**src/rtl/adder_pkg.sv**
```systemverilog
// Shared definitions for the multicycle adder: FSM state encoding and default geometry.
package adder_pkg;

    localparam int unsigned DEF_WIDTH = 32;
    localparam int unsigned DEF_CHUNK = 8;

    typedef enum logic [1:0] {
        StIdle = 2'd0,
        StAdd  = 2'd1,
        StDone = 2'd2
    } state_e;

endpackage

```
**src/rtl/multicycle_adder_if.sv**
```systemverilog
// Operand/result handshake bundle for multicycle_adder.
interface multicycle_adder_if
    import adder_pkg::*;
#(
    parameter int unsigned WIDTH = DEF_WIDTH
);
    logic             in_valid;
    logic             in_ready;
    logic [WIDTH-1:0] a;
    logic [WIDTH-1:0] b;
    logic             c_in;
    logic             sub;
    logic             out_valid;
    logic             out_ready;
    logic [WIDTH-1:0] sum;
    logic             c_out;
    logic             ovf;

    modport master (
        output in_valid, a, b, c_in, sub, out_ready,
        input  in_ready, out_valid, sum, c_out, ovf
    );

    modport slave (
        input  in_valid, a, b, c_in, sub, out_ready,
        output in_ready, out_valid, sum, c_out, ovf
    );
endinterface

```
**src/rtl/adder_slice.sv**
```systemverilog
// CHUNK-bit combinational adder slice; also reports the carry into its MSB for overflow detection.
module adder_slice #(
    parameter int unsigned CHUNK = 8
) (
    input  logic [CHUNK-1:0] i_a,
    input  logic [CHUNK-1:0] i_b,
    input  logic             i_cin,
    output logic [CHUNK-1:0] o_sum,
    output logic             o_cout,
    output logic             o_msb_cin
);
    logic [CHUNK:0] w_full;

    assign w_full    = {1'b0, i_a} + {1'b0, i_b} + {{CHUNK{1'b0}}, i_cin};
    assign o_sum     = w_full[CHUNK-1:0];
    assign o_cout    = w_full[CHUNK];
    // Carry into the MSB recovered from the MSB sum bit and its operands.
    assign o_msb_cin = i_a[CHUNK-1] ^ i_b[CHUNK-1] ^ o_sum[CHUNK-1];
endmodule

```
**src/rtl/multicycle_adder.sv**
```systemverilog
// Add/subtract WIDTH-bit operands CHUNK bits per cycle through one reused adder_slice.
// Define MULTICYCLE_ADDER_OVF_EN to register signed overflow on ovf; otherwise ovf is tied low.
module multicycle_adder
    import adder_pkg::*;
#(
    parameter int unsigned WIDTH = DEF_WIDTH,
    parameter int unsigned CHUNK = DEF_CHUNK
) (
    input logic                clk,
    input logic                rst,
    multicycle_adder_if.slave  bus
);
    localparam int unsigned NSLICE = WIDTH / CHUNK;
    localparam int unsigned IDX_W  = (NSLICE > 1) ? $clog2(NSLICE) : 1;
    localparam logic [IDX_W-1:0] LAST_IDX = IDX_W'(NSLICE - 1);

    if (WIDTH % CHUNK != 0) begin : g_bad_param
        $error("multicycle_adder: WIDTH must be a multiple of CHUNK");
    end

    state_e           r_state;
    state_e           w_state_next;
    logic [WIDTH-1:0] r_a;
    logic [WIDTH-1:0] r_b;
    logic [WIDTH-1:0] r_sum;
    logic             r_carry;
    logic             r_c_out;
    logic [IDX_W-1:0] r_idx;

    logic [CHUNK-1:0] w_slice_a;
    logic [CHUNK-1:0] w_slice_b;
    logic [CHUNK-1:0] w_slice_sum;
    logic             w_slice_cout;
    logic             w_last;

    assign w_slice_a = r_a[r_idx*CHUNK +: CHUNK];
    assign w_slice_b = r_b[r_idx*CHUNK +: CHUNK];
    assign w_last    = (r_idx == LAST_IDX);

`ifdef MULTICYCLE_ADDER_OVF_EN
    logic w_msb_cin;
    logic r_ovf;
`endif

    adder_slice #(
        .CHUNK (CHUNK)
    ) u_slice (
        .i_a       (w_slice_a),
        .i_b       (w_slice_b),
        .i_cin     (r_carry),
        .o_sum     (w_slice_sum),
        .o_cout    (w_slice_cout),
`ifdef MULTICYCLE_ADDER_OVF_EN
        .o_msb_cin (w_msb_cin)
`else
        .o_msb_cin ()
`endif
    );

    always_ff @(posedge clk) begin
        if (rst) begin
            r_state <= StIdle;
        end else begin
            r_state <= w_state_next;
        end
    end

    always_comb begin
        w_state_next = r_state;
        unique case (r_state)
            StIdle:  if (bus.in_valid)  w_state_next = StAdd;
            StAdd:   if (w_last)        w_state_next = StDone;
            StDone:  if (bus.out_ready) w_state_next = StIdle;
            default:                    w_state_next = StIdle;
        endcase
    end

    always_ff @(posedge clk) begin
        if (rst) begin
            r_a     <= '0;
            r_b     <= '0;
            r_sum   <= '0;
            r_carry <= 1'b0;
            r_c_out <= 1'b0;
            r_idx   <= '0;
        end else begin
            if (r_state == StIdle && bus.in_valid) begin
                // Subtraction folds into addition: a + ~b + ~c_in.
                r_a     <= bus.a;
                r_b     <= bus.b ^ {WIDTH{bus.sub}};
                r_carry <= bus.c_in ^ bus.sub;
                r_idx   <= '0;
            end
            if (r_state == StAdd) begin
                r_sum[r_idx*CHUNK +: CHUNK] <= w_slice_sum;
                r_carry                     <= w_slice_cout;
                r_idx                       <= r_idx + 1'b1;
                if (w_last) begin
                    r_c_out <= w_slice_cout;
                end
            end
        end
    end

`ifdef MULTICYCLE_ADDER_OVF_EN
    always_ff @(posedge clk) begin
        if (rst) begin
            r_ovf <= 1'b0;
        end else if (r_state == StAdd && w_last) begin
            r_ovf <= w_msb_cin ^ w_slice_cout;
        end
    end
    assign bus.ovf = r_ovf;
`else
    assign bus.ovf = 1'b0;
`endif

    assign bus.in_ready  = (r_state == StIdle);
    assign bus.out_valid = (r_state == StDone);
    assign bus.sum       = r_sum;
    assign bus.c_out     = r_c_out;
endmodule

```
**src/flat_wrapper.sv**
```systemverilog
// flat-port wrapper written by rule: the top's interface ports become plain ports
module multicycle_adder_flat import adder_pkg::*;
#(
    parameter int unsigned WIDTH = DEF_WIDTH,
    parameter int unsigned CHUNK = DEF_CHUNK
)
  (clk, rst, bus_in_valid, bus_a, bus_b, bus_c_in, bus_sub, bus_out_ready, bus_in_ready, bus_out_valid, bus_sum, bus_c_out, bus_ovf);
  multicycle_adder_if #(.WIDTH(WIDTH)) bus_i ();
  input logic clk;
  input logic rst;
  input wire logic [$bits(bus_i.in_valid)-1:0] bus_in_valid;
  input wire logic [$bits(bus_i.a)-1:0] bus_a;
  input wire logic [$bits(bus_i.b)-1:0] bus_b;
  input wire logic [$bits(bus_i.c_in)-1:0] bus_c_in;
  input wire logic [$bits(bus_i.sub)-1:0] bus_sub;
  input wire logic [$bits(bus_i.out_ready)-1:0] bus_out_ready;
  output wire logic [$bits(bus_i.in_ready)-1:0] bus_in_ready;
  output wire logic [$bits(bus_i.out_valid)-1:0] bus_out_valid;
  output wire logic [$bits(bus_i.sum)-1:0] bus_sum;
  output wire logic [$bits(bus_i.c_out)-1:0] bus_c_out;
  output wire logic [$bits(bus_i.ovf)-1:0] bus_ovf;
  assign bus_i.in_valid = bus_in_valid;
  assign bus_i.a = bus_a;
  assign bus_i.b = bus_b;
  assign bus_i.c_in = bus_c_in;
  assign bus_i.sub = bus_sub;
  assign bus_i.out_ready = bus_out_ready;
  assign bus_in_ready = bus_i.in_ready;
  assign bus_out_valid = bus_i.out_valid;
  assign bus_sum = bus_i.sum;
  assign bus_c_out = bus_i.c_out;
  assign bus_ovf = bus_i.ovf;
  multicycle_adder #(.WIDTH(WIDTH), .CHUNK(CHUNK)) u_core (.clk(clk), .rst(rst), .bus(bus_i));
endmodule
```
**config.mk**
```make
export PLATFORM = asap7
export DESIGN_NAME = multicycle_adder_flat
export DESIGN_NICKNAME = d
export VERILOG_FILES = /design/src/rtl/adder_pkg.sv /design/src/rtl/multicycle_adder_if.sv /design/src/rtl/adder_slice.sv /design/src/rtl/multicycle_adder.sv /design/src/flat_wrapper.sv
export SDC_FILE = /design/constraint.sdc
export NUM_CORES = 1
export LEC_CHECK = 0
export BUFFER_PORTS_ARGS = -buffer_cell BUFx2_ASAP7_75t_R
export CAP_MARGIN = 15
export CORE_ASPECT_RATIO = 1.75
export CORE_MARGIN = 1.2
export CORE_UTILIZATION = 25
export CORNER = BC
export CTS_CLUSTER_SIZE = 14
export DETAILED_ROUTE_END_ITERATION = 8
export SLEW_MARGIN = 0
export SYNTH_ARGS = -nofsm -noshare
export SYNTH_HDL_FRONTEND = slang
export SYNTH_HIERARCHICAL = 1
export SYNTH_MINIMUM_KEEP_SIZE = 0
export SYNTH_SLANG_ARGS = --single-unit
```
**constraint.sdc**
```tcl
# times in ps, capacitances in fF
create_clock -name clk -period 394 [get_ports clk]
set_input_delay 59.1 -clock clk [delete_from_list [all_inputs] [get_ports clk]]
set_output_delay 59.1 -clock clk [all_outputs]
set_load 3 [all_outputs]
```
==> impl_metrics.tcl, run 1 <==
set metrics [dict create \
    intPower_mw 0.726 \
    syn_avg_cell_area_um2 0.130 \
    std_cell_rows 86 \
    period_share 0.868 \
    grt_use_total 0.0540 \
    setup_violations 0 \
    drt-vias-per-instance 6.30 \
    crit_path_frequent_cell "AO21x1_ASAP7_75t_R" \
    synthCells 604 \
    cts_hold_buf 0 \
    area_delta_synth_final_pct 14.6 \
    required_ps 437 \
    critical_path.max_stage_delay_ps 58 \
    chipWidth_um 15.8 \
    cts_tree "built" \
    finalSetupTns_ps 0 \
    start_util 0.253 \
    sequential_cell_fraction_of_total_power 0.441 \
    clkTransAtPathRegs_ps 15 \
    gpl.final_weighted_congestion 0.553 \
    detailedRoute.firstPassIterationCount 4 \
    tritoncts_num_sinks 102 \
    dieArea_um2 407 \
    power.total_mw 1.01 \
    worst_setup_path_end_kind "flip-flop" \
    floorplan.core_area_um2 310 \
    comb_power_share 0.231 \
    max_cap_violations 0 \
    floorplan.die.height_um 25.8 \
    cts-root-buf "BUFx8_ASAP7_75t_R" \
    cts_resized 0 \
    clk-insertion-delay-late_ps 44 \
    worst_ep_arrival_time_ps 385 \
    clockPowerShare 0.328 \
    avgRoutedWirePerCell_um 2.15 \
    ff2ff_setup_slack_ps 52 \
    peak_supply_drop_mv 2.81 \
    cts.repair_timing.setup_buffer_count 0 \
    antenna-diode-count 0 \
    nNetsFinal 744 \
    placement.io_buffers 104 \
    power.leakage_nw 56.9 \
    status "complete, no violations" \
    slew_of_the_pin_with_the_lowest_slew_margin_ps 124 \
    critical_path.max_fanout 44 \
    cts-buffers-inserted 9 \
    grt_first_pass_wirelength_um 2720 \
    route.detailed.drc 0 \
    netlist_area_um2 78.4 \
    via_count 5347 \
    ctsLongestPathBuffers 2 \
    synth.net_count 676 \
    route.final.wire_length_um 1830 \
    io-pin-count 106 \
    path_buf_inv 2 \
    cts.htree.levels 3 \
    worst_setup_path_start_kind "flip-flop" \
    yosys_warnings 34 \
    ant_nets 0 \
    powerDensity_nw_per_um2 11200 \
    worst_setup_path_class "reg2reg" \
    fmax_mhz 2920 \
    min_path_type "in2reg" \
    timing.critical_path.cells "BUFx3 -> OA211x2 -> AO21x1 -> FAx1 -> INVx1 -> MAJx2 -> MAJx2 -> AO21x1 -> AO32x1 -> AO21x1 -> AO32x1" \
    fin_worst_skew_ps 4.19 \
    maximum_number_of_pins_on_one_net_before_global_route_repair 53 \
    grt_peak_use_layer "M2" \
    worst_slew_margin_rel 0.612 \
    rsz_0062_raised_after_global_routing "false" \
    detailedPlacementHpwl_um 1370 \
    grt_pass1_vias 4974 \
    max_slew_violations 0 \
    crit_family "compound AO/OA/AOI/OAI gates" \
    cp_slowest_cell "DFFHQNx2_ASAP7_75t_R" \
    p_sw_frac 0.278 \
    grt.m4_usage 0.0159 \
    drc_marker_count_from_the_first_detailed_route_iteration 203 \
    layout-drive-gt1-share 0.462 \
    period_needed_ps 342 \
    timing_hold_violations_final 0 \
    m2_usage 0.110 \
    power.net_switching_mw 0.279 \
    grt.overflow.total 0 \
    global_routing_usage_on_m3 0.109 \
]
-- layout by cell type, fill, tap and decap left out, types with 2 or more instances in the layout --
| cell | n |
|---|---|
| INVx1_ASAP7_75t_R | 71 |
| NAND2x1_ASAP7_75t_R | 82 |
| BUFx3_ASAP7_75t_R | 4 |
| BUFx6f_ASAP7_75t_R | 2 |
| BUFx8_ASAP7_75t_R | 9 |
| XNOR2x2_ASAP7_75t_R | 7 |
| BUFx2_ASAP7_75t_R | 104 |
| MAJx2_ASAP7_75t_R | 4 |
| OR4x1_ASAP7_75t_R | 4 |
| BUFx12_ASAP7_75t_R | 2 |
| OR2x2_ASAP7_75t_R | 4 |
| DFFHQNx1_ASAP7_75t_R | 101 |
| AO32x1_ASAP7_75t_R | 2 |
| OR3x1_ASAP7_75t_R | 3 |
| NOR2x1_ASAP7_75t_R | 20 |
| FAx1_ASAP7_75t_R | 2 |
| OA21x2_ASAP7_75t_R | 4 |
| AO21x1_ASAP7_75t_R | 69 |
| INVx2_ASAP7_75t_R | 3 |
| AND3x1_ASAP7_75t_R | 3 |
| OA211x2_ASAP7_75t_R | 116 |
| AO22x1_ASAP7_75t_R | 2 |
| INVx3_ASAP7_75t_R | 3 |
| XOR2x2_ASAP7_75t_R | 36 |
| AND2x2_ASAP7_75t_R | 5 |
-- metal layers --
metal | up-vias | wire length [um] | part of all wire
M1 | 2160 | - | -
M2 | 2863 | 677 | 0.37
M3 | 267 | 890 | 0.49
M4 | 57 | 131 | 0.072
M5 | 0 | 128 | 0.070
M6 | 0 | 0 | 0
M7 | - | 0 | 0
-- registers in the layout (all words and copies together), names as in the netlist --
signal	flops
u_core/r_state	2
u_core/r_carry	1
u_core/bus.c_out	1
u_core/r_b	32
u_core/r_idx	2
u_core/bus.sum	32
u_core/r_a	32
-- final timing paths --
check / from / to / depth (start not counted)
setup / recovery: u_core/r_idx[0] / u_core/r_carry / 11
hold / removal: rst / u_core/r_state[1] / 2
setup reg to reg: u_core/r_idx[0] / u_core/r_carry / 11
hold reg to reg: u_core/bus.sum[9] / u_core/bus.sum[9] / 2
-- worst register-to-register path, delay by kind of cell, from the launching register on --
kind | cells | stage delay [ps]
AO/OA/AOI/OAI | 6 | 159
adder cells (fa/ha/maj) | 3 | 64
buffers and inverters | 2 | 62
flip-flops | 1 | 58
-- layout make-up --
| type | count | area (um2) |
|---|---|---|
| Timing Repair Buffer | 110 | 8.22 |
| Clock inverter | 4 | 0.583 |
| Fill cell | 1435 | 220 |
| Multi-Input combinational cell | 373 | 40.3 |
| Clock buffer | 12 | 2.48 |
| Tie cell | 1 | 0.0437 |
| Inverter | 75 | 3.35 |
| Tap cell | 172 | 5.02 |
| Sequential cell | 102 | 29.8 |
-- metrics by stage --
step	hold slack [ps]	cells	util	cell area, um2	worst slack [ps]
2_1_floorplan	53.8	604	-	78.4	61.4
4_1_cts	23.3	849	0.290	89.8	57.0
3_3_place_gp	56.4	833	0.280	86.7	56.4
6_report	25.2	849	0.290	89.8	51.9
5_1_grt	22.8	849	0.290	89.8	44.1
3_5_place_dp	56.1	833	0.280	86.7	50.1
-- power groups by stage --
stage | Combinational, mW | Clock (mW) | Sequential [mW]
6_report | 0.233 | 0.330 | 0.443
5_1_grt | 0.244 | 0.342 | 0.445
4_1_cts | 0.235 | 0.333 | 0.444
3_5_place_dp | 0.234 | 0 | 0.456
3_3_place_gp | 0.233 | 0 | 0.456
2_1_floorplan | 0.200 | 0 | 0.452
(Power assumes the default switching activity.)
==> run 2, diff against run 1 <==
Settings changed: SYNTH_HIERARCHICAL 1 to not set, SYNTH_MINIMUM_KEEP_SIZE 0 to not set.
==> run 2 against run 1 <==
  * Flip-flop and latch count unchanged
  * Sequential power rose by 2%
  * Register-to-register slack gained 26 ps
  * First-iteration DRC count shrank 27%
  * Die area up 9.4%
  * Design area is 10% higher
  * Total power increased by 1.8%
  * Worst setup slack better by 26 ps
  * Global-route usage grew 0.065 points
  * Synthesized cell count grew 6.6%
  * Cell count grew 6.5%
  * Synthesized area up 11%
==> impl_metrics.tcl, run 2 <==
set metrics [dict create \
    cts-root-buf "BUFx8_ASAP7_75t_R" \
    drc_marker_count_from_the_first_detailed_route_iteration 148 \
    number_of_storage_elements_in_the_synthesis_netlist 102 \
    power.leakage_nw 62.5 \
    regArea_um2 29.7 \
    avgRoutedWirePerCell_um 2.23 \
    floorplan.core_area_um2 341 \
    worst_slew_margin_rel 0.581 \
    cts_resized 0 \
    netlist_area_um2 86.8 \
    ctsLongestPathBuffers 2 \
    grt_use_total 0.0547 \
    synth.net_count 716 \
    worst_setup_path_start_kind "flip-flop" \
    combined_area_of_the_multi_input_logic_cells_um2 50.0 \
    std_cell_rows 90 \
    post_dp_cell_area_um2 96.5 \
    ant_nets 0 \
    synth_largest_type_area_fraction 0.343 \
    nNetsFinal 791 \
    grt.overflow.total 0 \
    drt-vias-per-instance 6.31 \
    cts.htree.levels 3 \
    min_path_type "in2reg" \
    synth_top_cell_by_area "DFFHQNx1_ASAP7_75t_R" \
    chipWidth_um 16.5 \
    yosys_warnings 1 \
    worst_setup_path_end_kind "flip-flop" \
    stdcell_area_um2 98.8 \
    syn_avg_cell_area_um2 0.135 \
    fmax_mhz 3160 \
    worst_setup_path_class "reg2reg" \
    synth-adder-area-share 0.0123 \
    synthCells 644 \
    rsz_0062_raised_after_global_routing "false" \
    via_count 5700 \
    commonest_cells_after_routing_fill_and_taps_aside "104 x BUFx2_ASAP7_75t_R, 102 x DFFHQNx1_ASAP7_75t_R, 95 x NAND2x1_ASAP7_75t_R" \
    area_delta_synth_final_pct 13.8 \
    fin_worst_skew_ps 5.61 \
    period_share 0.803 \
    yosysMostFrequentCell "DFFHQNx1_ASAP7_75t_R" \
    cts_tree "built" \
    fill_cells 1598 \
    synth-compound-area-share 0.297 \
    start_util 0.254 \
    antenna-diode-count 0 \
    critical_path.max_fanout 25 \
    max_cap_violations 0 \
    clkTransAtPathRegs_ps 15 \
    io-pin-count 106 \
    timing_hold_violations_final 0 \
    max_slew_violations 0 \
    powerDensity_nw_per_um2 10400 \
    synth_simple_gate_area_share 0.190 \
    cts-buffers-inserted 9 \
    status "complete, no violations" \
    detailedPlacementHpwl_um 1600 \
    route.detailed.drc 0 \
    main_combinational_cell_family_by_area_after_synthesis "compound AO/OA/AOI/OAI gates" \
    layout.cells.most_common "BUFx2_ASAP7_75t_R" \
    maximum_number_of_pins_on_one_net_before_global_route_repair 51 \
    clk-insertion-delay-late_ps 46 \
    gpl.final_weighted_congestion 0.558 \
    cts.repair_timing.setup_buffer_count 0 \
    cts_hold_buf 0 \
    tritoncts_num_sinks 102 \
    most_common_flop_cell_mapped_by_yosys "DFFHQNx1_ASAP7_75t_R" \
    netlist-cell-type-count 37 \
    worst_ep_arrival_time_ps 354 \
    post_synth_xor_area_fraction 0.0758 \
    route.final.wire_length_um 2010 \
    layout-drive-gt1-share 0.501 \
    peak_supply_drop_mv 2.52 \
    slew_of_the_pin_with_the_lowest_slew_margin_ps 134 \
    sequential_share_of_the_synthesized_area 0.343 \
    placement.io_buffers 104 \
    period_needed_ps 316 \
    most_frequent_cells_after_synthesis "102 x DFFHQNx1_ASAP7_75t_R, 96 x NAND2x1_ASAP7_75t_R, 92 x OA211x2_ASAP7_75t_R, 68 x INVx1_ASAP7_75t_R, 40 x BUFx2_ASAP7_75t_R" \
    detailedRoute.firstPassIterationCount 6 \
    floorplan.die.height_um 27.0 \
    grt_first_pass_wirelength_um 2960 \
    setup_violations 0 \
    required_ps 432 \
    grt_pass1_vias 5317 \
    ys_async_sr_fraction 0 \
    finalSetupTns_ps 0 \
    dieArea_um2 446 \
    ranking_of_synthesized_cells_by_area "DFFHQNx1_ASAP7_75t_R 34%, OA211x2_ASAP7_75t_R 12%, NAND2x1_ASAP7_75t_R 9.7%" \
]
-- run 2: layer usage --
metal | global-route usage | vias to the layer above | routed length [um]
M7 | 0 | - | 0
M6 | 0 | 0 | 0
M5 | 0.0293 | 0 | 116
M4 | 0.0210 | 65 | 142
M3 | 0.109 | 222 | 990
M2 | 0.108 | 3060 | 763
M1 | - | 2353 | -
-- run 2: worst paths after layout --
kind / from / end / slack, ps / depth (start not counted)
worst max-delay path: u_core.r_idx[1] / u_core.bus.sum[12] / 78 / 9
worst min-delay path: bus_a[27] / u_core.r_a[27] / 34 / 2
worst max register to register: u_core.r_idx[1] / u_core.bus.sum[12] / 78 / 9
worst min register to register: u_core.bus.c_out / u_core.bus.c_out / 44 / 2
-- run 2: cell families after synthesis --
| kind of cell | Yosys count |
|---|---|
| AND/OR/NAND/NOR | 185 |
| adder cells (fa/ha/maj) | 7 |
| XOR/XNOR | 41 |
| buffers and inverters | 118 |
| AO/OA/AOI/OAI | 190 |
| other | 1 |
| flip-flops | 102 |
-- run 2: worst max-delay path, stage by stage, from the launching register on --
cell and delay [ps]:
DFFHQNx1_ASAP7_75t_R 71, INVx2_ASAP7_75t_R 55, AO211x2_ASAP7_75t_R 34, NAND2x1_ASAP7_75t_R 11
FAx1_ASAP7_75t_R 26, INVx1_ASAP7_75t_R 9, MAJx2_ASAP7_75t_R 20, MAJx2_ASAP7_75t_R 29
XOR2x2_ASAP7_75t_R 32, OA21x2_ASAP7_75t_R 17
-- run 2: final cells by class --
type                    instances  area share
clock buffers                  10      0.0171
clock inverters                 6     0.00561
inverters                      69      0.0308
multi-input cells             423       0.506
flip-flops and latches        102       0.301
well taps                     180      0.0531
tie cells                       1    0.000443
repair buffers                113      0.0859
-- run 2: report_power, final --
part	total [mW]	switching (mW)	internal, mW
clock	0.269	0.148	0.120
sequential	0.450	0.0220	0.428
combinational	0.304	0.154	0.150
total	1.02	0.324	0.699
-- run 2: per-stage QoR --
stage	power [mW]	instances	hold slack [ps]	util	worst slack (ps)
floorplan	0.724	644	41.8	-	74.6
global placement	0.768	888	42.9	0.283	76.9
detailed placement	0.769	888	43.9	0.283	72.6
CTS	1.03	904	31.5	0.290	77.4
global route	1.05	904	28.3	0.290	67.9
finish	1.02	904	33.6	0.290	77.8
